`src/rtl/shift_add_pkg.sv`:
```
// Shared definitions for the shift-add multiplier: FSM encodings, default width
// and the iteration-counter width helper.
package shift_add_pkg;

    localparam int DEFAULT_WIDTH = 4;

    typedef enum logic [1:0] {
        IDLE = 2'd0,
        CALC = 2'd1,
        DONE = 2'd2
    } state_t;

    // Counter must hold 0..WIDTH.
    function automatic int cnt_width(input int width);
        return $clog2(width + 1);
    endfunction

    localparam int DEFAULT_CNT_W = cnt_width(DEFAULT_WIDTH);

endpackage

```
`src/rtl/four_bit_rca.sv`:
```
// Four-bit ripple-carry adder slice, the building block of the upstream adder stage.
module four_bit_rca (
    input  logic [3:0] A,
    input  logic [3:0] B,
    input  logic       Cin,
    output logic [3:0] S,
    output logic       Cout
);

    logic [4:0] c;

    assign c[0] = Cin;

    for (genvar i = 0; i < 4; i++) begin : g_fa
        assign S[i]   = A[i] ^ B[i] ^ c[i];
        assign c[i+1] = (A[i] & B[i]) | (c[i] & (A[i] ^ B[i]));
    end

    assign Cout = c[4];

endmodule

```
`src/rtl/shift_add_multiplier_rca_chain.sv`:
```
// WIDTH-bit adder made of WIDTH/4 chained four_bit_rca slices; keeps the adder
// structure out of the multiplier FSM.
module rca_chain #(
    parameter int WIDTH = 4
) (
    input  logic [WIDTH-1:0] A,
    input  logic [WIDTH-1:0] B,
    input  logic             Cin,
    output logic [WIDTH-1:0] S,
    output logic             Cout
);

    localparam int NUM_SLICES = WIDTH / 4;

    logic [NUM_SLICES:0] carry;

    assign carry[0] = Cin;

    for (genvar i = 0; i < NUM_SLICES; i++) begin : g_slice
        four_bit_rca u_rca (
            .A    (A[4*i +: 4]),
            .B    (B[4*i +: 4]),
            .Cin  (carry[i]),
            .S    (S[4*i +: 4]),
            .Cout (carry[i+1])
        );
    end

    assign Cout = carry[NUM_SLICES];

endmodule

```
`src/rtl/shift_add_multiplier.sv`:
```
// Sequential unsigned WIDTH x WIDTH multiplier, one conditional add and shift per cycle.
// Optional SHIFT_ADD_ZERO_SKIP_EN: zero operands bypass CALC and finish in one cycle.
module shift_add_multiplier
    import shift_add_pkg::*;
#(
    parameter int WIDTH = DEFAULT_WIDTH
) (
    input  logic               clk,
    input  logic               rst,
    input  logic               in_valid,
    output logic               in_ready,
    input  logic [WIDTH-1:0]   A,
    input  logic [WIDTH-1:0]   B,
    output logic               out_valid,
    input  logic               out_ready,
    output logic [2*WIDTH-1:0] P
);

    localparam int CNT_W = cnt_width(WIDTH);

    state_t state, state_n;

    logic [WIDTH:0]     acc_hi;
    logic [WIDTH-1:0]   mcand;
    logic [WIDTH-1:0]   mult;
    logic [CNT_W-1:0]   cnt;
    logic [WIDTH-1:0]   addend;
    logic [WIDTH-1:0]   sum;
    logic               cout;
    logic               accept;
    logic               last;
    logic               skip;
    logic               unused_msb;

    assign accept = in_valid && in_ready;
    assign last   = (cnt == CNT_W'(WIDTH - 1));
    assign addend = mult[0] ? mcand : '0;

`ifdef SHIFT_ADD_ZERO_SKIP_EN
    assign skip = (A == '0) || (B == '0);
`else
    assign skip = 1'b0;
`endif

    // The shift moves the carry down into acc_hi[WIDTH-1], so the top bit is always zero.
    assign unused_msb = acc_hi[WIDTH];

    rca_chain #(
        .WIDTH (WIDTH)
    ) u_rca_chain (
        .A    (acc_hi[WIDTH-1:0]),
        .B    (addend),
        .Cin  (1'b0),
        .S    (sum),
        .Cout (cout)
    );

    always_ff @(posedge clk) begin
        if (rst) state <= IDLE;
        else     state <= state_n;
    end

    always_comb begin
        state_n = state;
        case (state)
            IDLE:    if (accept) state_n = skip ? DONE : CALC;
            CALC:    if (last) state_n = DONE;
            DONE:    if (out_ready) state_n = IDLE;
            default: state_n = IDLE;
        endcase
    end

    always_comb begin
        in_ready  = (state == IDLE);
        out_valid = (state == DONE);
    end

    always_ff @(posedge clk) begin
        if (rst) begin
            acc_hi <= '0;
            mcand  <= '0;
            mult   <= '0;
            cnt    <= '0;
            P      <= '0;
        end else begin
            case (state)
                IDLE: begin
                    if (accept) begin
                        mcand  <= A;
                        mult   <= B;
                        acc_hi <= '0;
                        cnt    <= '0;
                        if (skip) P <= '0;
                    end
                end
                CALC: begin
                    // {acc_hi, mult} <= {cout, sum, mult} >> 1
                    acc_hi <= {1'b0, cout, sum[WIDTH-1:1]};
                    mult   <= {sum[0], mult[WIDTH-1:1]};
                    cnt    <= cnt + CNT_W'(1);
                    if (last) P <= {cout, sum, mult[WIDTH-1:1]};
                end
                default: ;
            endcase
        end
    end

endmodule
```
`config.mk`:
```
export PLATFORM = asap7
export DESIGN_NAME = shift_add_multiplier
export DESIGN_NICKNAME = d
export VERILOG_FILES = /design/src/rtl/shift_add_pkg.sv /design/src/rtl/four_bit_rca.sv /design/src/rtl/shift_add_multiplier_rca_chain.sv /design/src/rtl/shift_add_multiplier.sv
export SDC_FILE = /design/constraint.sdc
export NUM_CORES = 1
export LEC_CHECK = 0
export ABC_CLOCK_PERIOD_IN_PS = 725
export BUFFER_PORTS_ARGS = -buffer_cell BUFx2_ASAP7_75t_R
export CORE_UTILIZATION = 41
export CORNER = BC
export DETAILED_ROUTE_END_ITERATION = 10
export GPL_ROUTABILITY_DRIVEN = 0
export PLACE_DENSITY = 0.69
export RECOVER_POWER = 25
export SKIP_CTS_REPAIR_TIMING = 1
export SYNTH_ARGS = -nofsm -noshare
export SYNTH_HDL_FRONTEND = slang
export SYNTH_HIERARCHICAL = 1
export SYNTH_MINIMUM_KEEP_SIZE = 0
export SYNTH_SLANG_ARGS = --single-unit
export TNS_END_PERCENT = 20
```
`constraint.sdc`:
```
# times in ps, capacitances in fF
create_clock -name clk -period 725 [get_ports clk]
set_input_delay 72.5 -clock clk [delete_from_list [all_inputs] [get_ports clk]]
set_output_delay 72.5 -clock clk [all_outputs]
set_load 0.5 [all_outputs]
```
Word level (Yosys, flattened, before mapping)
Cells that the tools add are included.
Word-level totals
  word-level logic and storage cells: 48
  output and inout port bits: 10
  bits of input ports: 12
  flip-flop bits (word level): 25
Cells by class
  bitwise operators: 17
  eq/ne operators: 6
  multiplexer cells: 11
  reduce and logical (&&, ||, !) cells: 7
  add/sub/neg operators: 1
Operator list (count)
  4-bit one-hot mux with 2 select lines: 2
  4-bit two-way mux: 3
  1-bit AND: 7
  1-bit bitwise XOR: 7
  2-bit two-way mux: 3
  2-bit one-hot mux with 3 select lines: 1
  3-bit one-hot mux with 2 select lines: 1
  2-bit AND reduction: 3
  2-bit by 1-bit != test with 1-bit output, second input constant: 2
  3-bit by 1-bit adder with 3-bit output, second input constant: 1
  3-bit by 2-bit equality test with 1-bit output, second input constant: 1
  3-bit two-way mux: 1
  1-bit OR: 3
  3-bit AND reduction: 1
  2-bit by 1-bit equality test with 1-bit output, second input constant: 1
  2-bit equality test, second input constant: 1
  2-bit logical NOT: 1
  2-bit != test, second input constant: 1
  2-bit nonzero test: 1
  1-bit logical AND: 1

Logic depth before layout (Yosys ltp)
Gate-level depths: netlist (run 1).
  depth in word-level cells: 9
  mapped depth: 12
  gate-level depth less buffers: 11

Hierarchy
Netlist (run 1), hierarchy kept.
By module, submodules not included
  shift_add_multiplier: sequential area each 7.290 um^2, times used 1, cells an instance 124, area an instance 16.038 um^2
  four_bit_rca: sequential area each 0.000 um^2, times used 1, cells an instance 12, area an instance 1.400 um^2

Least setup slack after synthesis (run 1)
No wires, ideal clock.
  path kind: reg2reg
  start: register mult[0]
  end: register acc_hi[2]
  required time: 710.0 ps
  data arrival time: 242.0 ps
  slack: 468.0 ps
  stages on the path, launching flop included: 13
  buffers on the path: 1
  path through: DFFHQNx1 BUFx2 NOR2x1 FAx1 INVx3 FAx1 INVx3 FAx1 INVx3 FAx1 INVx3 AO32x1 AND2x2
On the way
  cells in the longest elaborated chain, start to end: 8
  elaborated cells on any way between the ends: 13
  those cells by class: 2 x mux; 11 x bitwise
Ends and longest elaborated chain
  start, declared: line shift_add_multiplier.sv:25  | logic [WIDTH-1:0] mult;
  start signal, assigned: line shift_add_multiplier.sv:99  | mult <= {sum[0], mult[WIDTH-1:1]};
  4-bit two-way mux: line shift_add_multiplier.sv:37  | assign addend = mult[0] ? mcand : '0;
  net addend[0]: line shift_add_multiplier.sv:27  | logic [WIDTH-1:0] addend;
  1-bit AND (2 in series): line four_bit_rca.sv:16  | assign c[i+1] = (A[i] & B[i]) | (c[i] & (A[i] ^ B[i]));
  1-bit OR: line four_bit_rca.sv:16
  1-bit AND: line four_bit_rca.sv:16
  1-bit OR: line four_bit_rca.sv:16
  1-bit bitwise XOR: line four_bit_rca.sv:15  | assign S[i] = A[i] ^ B[i] ^ c[i];
  net sum[3]: line shift_add_multiplier.sv:28  | logic [WIDTH-1:0] sum;
  4-bit one-hot mux with 2 select lines: line shift_add_multiplier.sv:86  | case (state)
  end signal, assigned: line shift_add_multiplier.sv:98  | acc_hi <= {1'b0, cout, sum[WIDTH-1:1]};
  end, declared: line shift_add_multiplier.sv:23  | logic [WIDTH:0] acc_hi;
The timed path passes the listed nets, and every way through them passes these cells.
A chain may end at the register's enable or synchronous reset.

Final worst setup path (run 1)
Same ends and word-level chain as after synthesis.

==> results of run 1 <==
-- flip-flops by register name, indices dropped and copies added (netlist names) --
name / count
acc_hi: 4
mult: 4
mcand: 4
state: 2
P: 8
cnt: 3
-- synth_stat cells --
library cell,instances
AND3x1,6
NOR2x1,5
AND4x1,1
BUFx12f,1
OR5x1,1
OA211x2,17
OA21x2,2
OAI21x1,2
FAx1,4
DFFHQNx1,25
OR3x1,1
TIELOx1,1
AND2x2,6
NAND2x1,19
AOI21x1,1
INVx3,8
BUFx6f,1
AO32x1,4
OR4x1,2
INVx1,18
AO21x1,4
BUFx2,6
INVx2,1
-- metal layers --
| metal | part of all wire | vias up |
|---|---|---|
| M4 | 0.11 | 5 |
| M3 | 0.44 | 56 |
| M1 | - | 467 |
| M7 | 0 | - |
| M5 | 0.018 | 0 |
| M6 | 0 | 0 |
| M2 | 0.42 | 595 |
-- metrics by stage --
stage	total power, mW	hold slack [ps]	util	std cells	worst slack, ps
2_1_floorplan	0.06859	48.85	-	136	468.0
3_3_place_gp	0.07060	50.19	0.4837	195	461.3
3_5_place_dp	0.07075	52.09	0.4837	195	455.9
4_1_cts	0.1000	38.07	0.4949	199	458.2
5_1_grt	0.1022	36.78	0.4949	199	448.1
6_report	0.09947	38.52	0.4949	199	458.1
-- report_power, final --
part / total (mW) / internal (mW) / switching (mW)
registers: 0.0564 / 0.0542 / 0.00216
clock network: 0.0307 / 0.0150 / 0.0157
logic: 0.0124 / 0.00606 / 0.00630
total: 0.0995 / 0.0753 / 0.0242
-- placed cells by master (no fill, tap or decap), drive strengths merged --
cell type / instances
OA21: 2
AND2: 6
NOR2: 5
AO21: 4
AOI21: 1
OAI21: 2
AND4: 1
OA211: 17
FA: 4
TIELO: 1
BUF: 25
DFFHQN: 25
NAND2: 19
INV: 27
OR5: 1
OR3: 1
AO32: 4
AND3: 6
OR4: 2
-- logic make-up (layout without fill, tap and decap cells) --
logic type,Yosys count,count (layout),share of synthesized area
AO/OA/AOI/OAI,30,30,0.1923
buffers and inverters,35,52,0.1304
AND/OR/NAND/NOR,41,41,0.2099
other,1,1,0.002508
flip-flops,25,25,0.4181
adder cells (fa/ha/maj),4,4,0.04682
-- final timing paths --
check | startpoint | to | slack (ps) | cells after the start
max | mult[0]$_SDFFE_PP0P_ | acc_hi[2]$_SDFFE_PP0P_ | 458 | 11
max reg2reg | mult[0]$_SDFFE_PP0P_ | acc_hi[2]$_SDFFE_PP0P_ | 458 | 11
min reg2reg | cnt[1]$_SDFFE_PP0P_ | cnt[1]$_SDFFE_PP0P_ | 54 | 2
min | rst | state[1]$_SDFFE_PP0P_ | 39 | 2
-- cell type report --
| class | instances | share of cell area |
|---|---|---|
| timing repair buffer | 21 | 0.07687 |
| clock buffer | 4 | 0.02269 |
| tap | 46 | 0.06735 |
| inverter | 27 | 0.07174 |
| sequential | 25 | 0.3660 |
| tie | 1 | 0.002196 |
| multi-input combinational | 75 | 0.3931 |
==> impl_results.rst, run 1 <==
.. list-table::
   :header-rows: 1

   * - Metric
     - Value
   * - Critical-path cell list
     - NOR2x1 > FAx1 > INVx3 > FAx1 > INVx3 > FAx1 > INVx3 > FAx1 > INVx3 > AO32x1 > AND2x2
   * - Die Footprint
     - 72.61 um2
   * - Maximum number of pins on one net before global-route repair
     - 25
   * - Wire length of the first global-routing pass
     - 458 um
   * - Register bit count reported by yosys
     - 25
   * - Timing-limited maximum frequency
     - 3.747 GHz
   * - CP peak stage delay
     - 57 ps
   * - Initial core utilization
     - 0.4333
   * - Grt M4 use
     - 0.02423
   * - All-Layer GR Usage
     - 0.04987
   * - Register clock-pin slew on the reported worst setup and hold paths
     - 32 ps
   * - Fraction of M3 tracks used by global routing
     - 0.08833
   * - Vias per inst
     - 5.643
   * - Finished layout cell area
     - 19.92 um2
   * - M4 wire length
     - 30 um
   * - Maximum buffer depth of the clock tree
     - 2
   * - Final min period
     - 266.9 ps
   * - Crit share post-route
     - 0.3681
   * - Dominant cell type by area after synthesis
     - DFFHQNx1
   * - Post-Synthesis Cell Area
     - 17.44 um2
   * - Signal arrival time at the worst endpoint
     - 298 ps
   * - Horiz. Die Dim
     - 8.521 um
   * - Endpoints failing setup
     - 0
   * - Sequential element share of the synthesized area
     - 0.4181
   * - Number of antenna diodes
     - 0
   * - Number of failing hold endpoints at the final stage
     - 0
   * - Kind of capture point of the worst setup path
     - register
   * - Sum of overflow across all layers after global routing
     - 0
   * - Final Max Slew Viols
     - 0
   * - Total Nets Final
     - 170
   * - Power density over the cells
     - 4994 nW/um2
   * - VDD IR-drop max
     - 1.619 mV
   * - Data required, critical path
     - 756 ps
   * - Routed len/inst
     - 1.382 um
   * - Clock sinks
     - 25
   * - Slowest cell on the critical path
     - DFFHQNx1
   * - Synthesized Nets
     - 152
   * - Synthesized area per cell
     - 0.1282 um2
   * - Startpoint type of the worst setup path
     - register
   * - Worst-case headroom to the max-slew limit
     - 0.6594
   * - Cell Rows
     - 23
   * - M2 WL
     - 116 um
   * - Source-to-sink clock delay at the later pin of the worst-skew pair
     - 37 ps
   * - Total leakage power
     - 12.14 nW
   * - DP Wirelength
     - 204.8 um
   * - WL final
     - 275 um
   * - Actual transition at the worst max-transition pin
     - 109.0 ps
   * - Number of buffers added on ports
     - 21
   * - Ranking of synthesized cells by area
     - DFFHQNx1, OA211x2, NAND2x1
   * - Type of the tightest min-delay check
     - in -> reg
   * - Largest driver fanout on the critical path
     - 5
   * - Category of cells accounting for the largest share of critical-path delay
     - adder cells
   * - M2 track demand over resource in global routing
     - 0.1176
   * - Number of nets with antenna violations after routing
     - 0
   * - Synth cell types
     - 23
   * - Combined buffer and inverter count along the critical path
     - 4
   * - RSZ-0062 raised after global routing
     - false
   * - Final TNS setup
     - 0 ps
   * - Area share of the largest cell type after synthesis
     - 0.4181
   * - Maxcap violations
     - 0
   * - Footprint of the flip-flops and latches
     - 7.290 um2
   * - Placeable core region
     - 40.24 um2
   * - Iteration-0 DRC count of the detailed router
     - 47
   * - Fraction of final layout cells sized beyond drive strength 1
     - 0.3856
   * - Root Buffer
     - BUFx2
   * - Setup Crit Path Kind
     - reg -> reg
   * - Vias post-DR
     - 1123
   * - Area of combinational cells with multiple inputs
     - 7.829 um2
   * - Most used routing layer
     - M2
   * - Status
     - completed
   * - Initial DRT Pass Iterations
     - 3
   * - Area of placed instances
     - 19.46 um2
   * - Synth-to-layout area growth
     - 14.21%
   * - I/O Pins
     - 22
   * - DRC Markers
     - 0
   * - Synthesis warning total
     - 34
   * - Wire length on M3
     - 122 um
   * - Final worst clock skew
     - 3.684 ps
   * - Clock tree from TritonCTS
     - done
   * - Number of global-route vias before repair
     - 1095
   * - Instance count of the mapped netlist
     - 136
   * - Overall die height
     - 8.521 um
   * - Number of filler instances in the final layout
     - 222
   * - TritonCTS buffer count
     - 3
   * - Level count of the clock H-tree
     - 1
No activity file was read; power rests on OpenSTA's default activity.
==> run 2: changes to the inputs <==
--- a/config.mk
+++ b/config.mk
@@ -5,7 +5,7 @@
 export SDC_FILE = /design/constraint.sdc
 export NUM_CORES = 1
 export LEC_CHECK = 0
-export ABC_CLOCK_PERIOD_IN_PS = 725
+export ABC_CLOCK_PERIOD_IN_PS = 250
 export BUFFER_PORTS_ARGS = -buffer_cell BUFx2_ASAP7_75t_R
 export CORE_UTILIZATION = 41
 export CORNER = BC
==> constraint.sdc (replaced) <==
# times in ps, capacitances in fF
create_clock -name clk -period 250 [get_ports clk]
set_input_delay 25 -clock clk [delete_from_list [all_inputs] [get_ports clk]]
set_output_delay 25 -clock clk [all_outputs]
set_load 0.5 [all_outputs]
==> impl_results.rst, run 2 (synthesized netlist as in run 1, its figures left out) <==
.. list-table::
   :header-rows: 1

   * - Metric
     - Value
   * - Placeable core region
     - 40.24 um2
   * - Final worst clock skew
     - 3.243 ps
   * - TritonCTS buffer count
     - 3
   * - Overall die height
     - 8.521 um
   * - Largest driver fanout on the critical path
     - 2
   * - Power density over the cells
     - 13250 nW/um2
   * - Worst-case headroom to the max-slew limit
     - 0.6941
   * - Clock tree from TritonCTS
     - done
   * - Vias per inst
     - 5.578
   * - Wire length of the first global-routing pass
     - 470 um
   * - All-Layer GR Usage
     - 0.05195
   * - DP Wirelength
     - 201.5 um
   * - Maximum buffer depth of the clock tree
     - 2
   * - Number of failing hold endpoints at the final stage
     - 0
   * - Worst R2R Path Depth
     - 11
   * - Crit share post-route
     - 1.005
   * - Register name with the most flops
     - P
   * - Maximum number of pins on one net before global-route repair
     - 25
   * - Pre-CTS WS
     - -4.498 ps
   * - WL final
     - 274 um
   * - Timing-limited maximum frequency
     - 3.978 GHz
   * - Finished Core Util
     - 0.5029
   * - Maxcap violations
     - 0
   * - I/O Pins
     - 22
   * - Post-Route Hold Slack
     - 3.210 ps
   * - Vias post-DR
     - 1138
   * - Setup Crit Path Kind
     - reg -> reg
   * - RSZ-0062 raised after global routing
     - true
   * - Final min period
     - 251.4 ps
   * - Worst Min Path Start
     - rst
   * - Endpoints failing setup
     - 1
   * - Highest-count cells in the layout ignoring fill and taps
     - BUFx2, DFFHQNx1, NAND2x1
   * - Number of nets with antenna violations after routing
     - 0
   * - Cell Rows
     - 23
   * - Register clock-pin slew on the reported worst setup and hold paths
     - 30 ps
   * - Kind of capture point of the worst setup path
     - register
   * - Number of filler instances in the final layout
     - 210
   * - Slowest cell on the critical path
     - DFFHQNx1
   * - VDD IR-drop max
     - 3.397 mV
   * - Number of antenna diodes
     - 0
   * - R2r endpoint
     - acc_hi[2]$_SDFFE_PP0P_
   * - Status
     - finished with violations
   * - Initial core utilization
     - 0.4333
   * - Most frequent standard cell in the layout excluding fill and tap cells
     - BUFx2
   * - Horiz. Die Dim
     - 8.521 um
   * - Source-to-sink clock delay at the later pin of the worst-skew pair
     - 37 ps
   * - DRC Markers
     - 0
   * - Type of the tightest min-delay check
     - in -> reg
   * - Critical-path cell list
     - NOR2x2 > FAx1 > INVx3 > FAx1 > INVx3 > FAx1 > INVx3 > FAx1 > INVx3 > AO32x1 > AND2x2
   * - Violations in the final reports
     - negative setup slack
   * - Startpoint type of the worst setup path
     - register
   * - Synth-to-layout area growth
     - 16.05%
   * - Level count of the clock H-tree
     - 1
   * - Routed len/inst
     - 1.343 um
   * - Combined buffer and inverter count along the critical path
     - 4
   * - Largest register FFs
     - 8
   * - Actual transition at the worst max-transition pin
     - 97.89 ps
   * - Total Nets Final
     - 175
   * - Final Max Slew Viols
     - 0
   * - Initial DRT Pass Iterations
     - 2
   * - Cell depth of the worst min-delay path
     - 3
   * - Iteration-0 DRC count of the detailed router
     - 30
   * - Signal arrival time at the worst endpoint
     - 280 ps
   * - Total leakage power
     - 12.54 nW
   * - Clock sinks
     - 25
   * - CP peak stage delay
     - 49 ps
   * - Data required, critical path
     - 279 ps
   * - Number of global-route vias before repair
     - 1062
   * - Power consumption
     - 268.2 uW
   * - Root Buffer
     - BUFx2
   * - Sum of overflow across all layers after global routing
     - 0
   * - Fraction of final layout cells sized beyond drive strength 1
     - 0.4114
   * - Critical R2R Launch
     - mcand[0]$_SDFFE_PP0P_
   * - Number of buffers added on ports
     - 21
   * - Category of cells accounting for the largest share of critical-path delay
     - adder cells
   * - Endpoint with the worst hold slack
     - state[1]$_SDFFE_PP0P_
   * - Flop-to-flop setup slack
     - -1 ps
   * - Post-route worst setup slack
     - -1.363 ps
   * - Die Footprint
     - 72.61 um2
run 2: cell types whose count changed in the layout (fill, tap and decap cells not counted):
cell,before,now
BUFx12,1,0
BUFx2,24,26
BUFx3,0,4
NOR2x1,5,4
NOR2x2,0,1
run 2: report_power, final:
part / switching (mW) / internal, mW / total [mW] / leakage, nW
sequential: 0.00578 / 0.157 / 0.163 / 4.08
clock: 0.0449 / 0.0215 / 0.0665 / 0.174
combinational: 0.0196 / 0.0192 / 0.0388 / 8.29
total: 0.0703 / 0.198 / 0.268 / 12.5
run 2: through the flow:
stage | instances | area (um2) | setup TNS, ps
finish | 204 | 20.24 | -1.363
global placement | 198 | 19.79 | 0
CTS | 202 | 20.08 | -4.521
global route | 204 | 20.24 | -9.185
detailed placement | 198 | 19.79 | -4.498
floorplan | 136 | 17.51 | -1.697
run 2: final cells by class:
cell class	count	area, um2	area share
Tie cell	1	0.04374	0.002161
Sequential cell	25	7.290	0.3602
Clock buffer	4	0.2916	0.01441
Inverter	27	1.429	0.07061
Tap cell	46	1.341	0.06628
Timing Repair Buffer	26	1.954	0.09654
Multi-Input combinational cell	75	7.888	0.3898
run 2: worst max-delay path by stage:
stage | slack [ps] | start | to | depth (start not counted)
final | -1 | mcand[0]$_SDFFE_PP0P_ | acc_hi[2]$_SDFFE_PP0P_ | 11
after global routing | -9 | mcand[0]$_SDFFE_PP0P_ | acc_hi[2]$_SDFFE_PP0P_ | 11
after CTS | -5 | mcand[0]$_SDFFE_PP0P_ | acc_hi[2]$_SDFFE_PP0P_ | 11
after detailed placement | -4 | mcand[0]$_SDFFE_PP0P_ | acc_hi[2]$_SDFFE_PP0P_ | 11
after global placement | 2 | mcand[0]$_SDFFE_PP0P_ | acc_hi[2]$_SDFFE_PP0P_ | 11
after floorplan | -2 | mult[0]$_SDFFE_PP0P_ | acc_hi[2]$_SDFFE_PP0P_ | 12
run 2: tightest hold or removal path, delay by kind of cell:
kind	cells	cell delay [ps]
compound gates	1	5
buf+inv	2	23
run 2: layer usage:
metal | routed length [um] | track usage | vias up
M3 | 115 | 0.09062 | 51
M5 | 4 | 0.009919 | 0
M7 | 0 | 0 | -
M2 | 122 | 0.1245 | 603
M6 | 0 | 0 | 0
M1 | - | - | 477
M4 | 32 | 0.03073 | 7
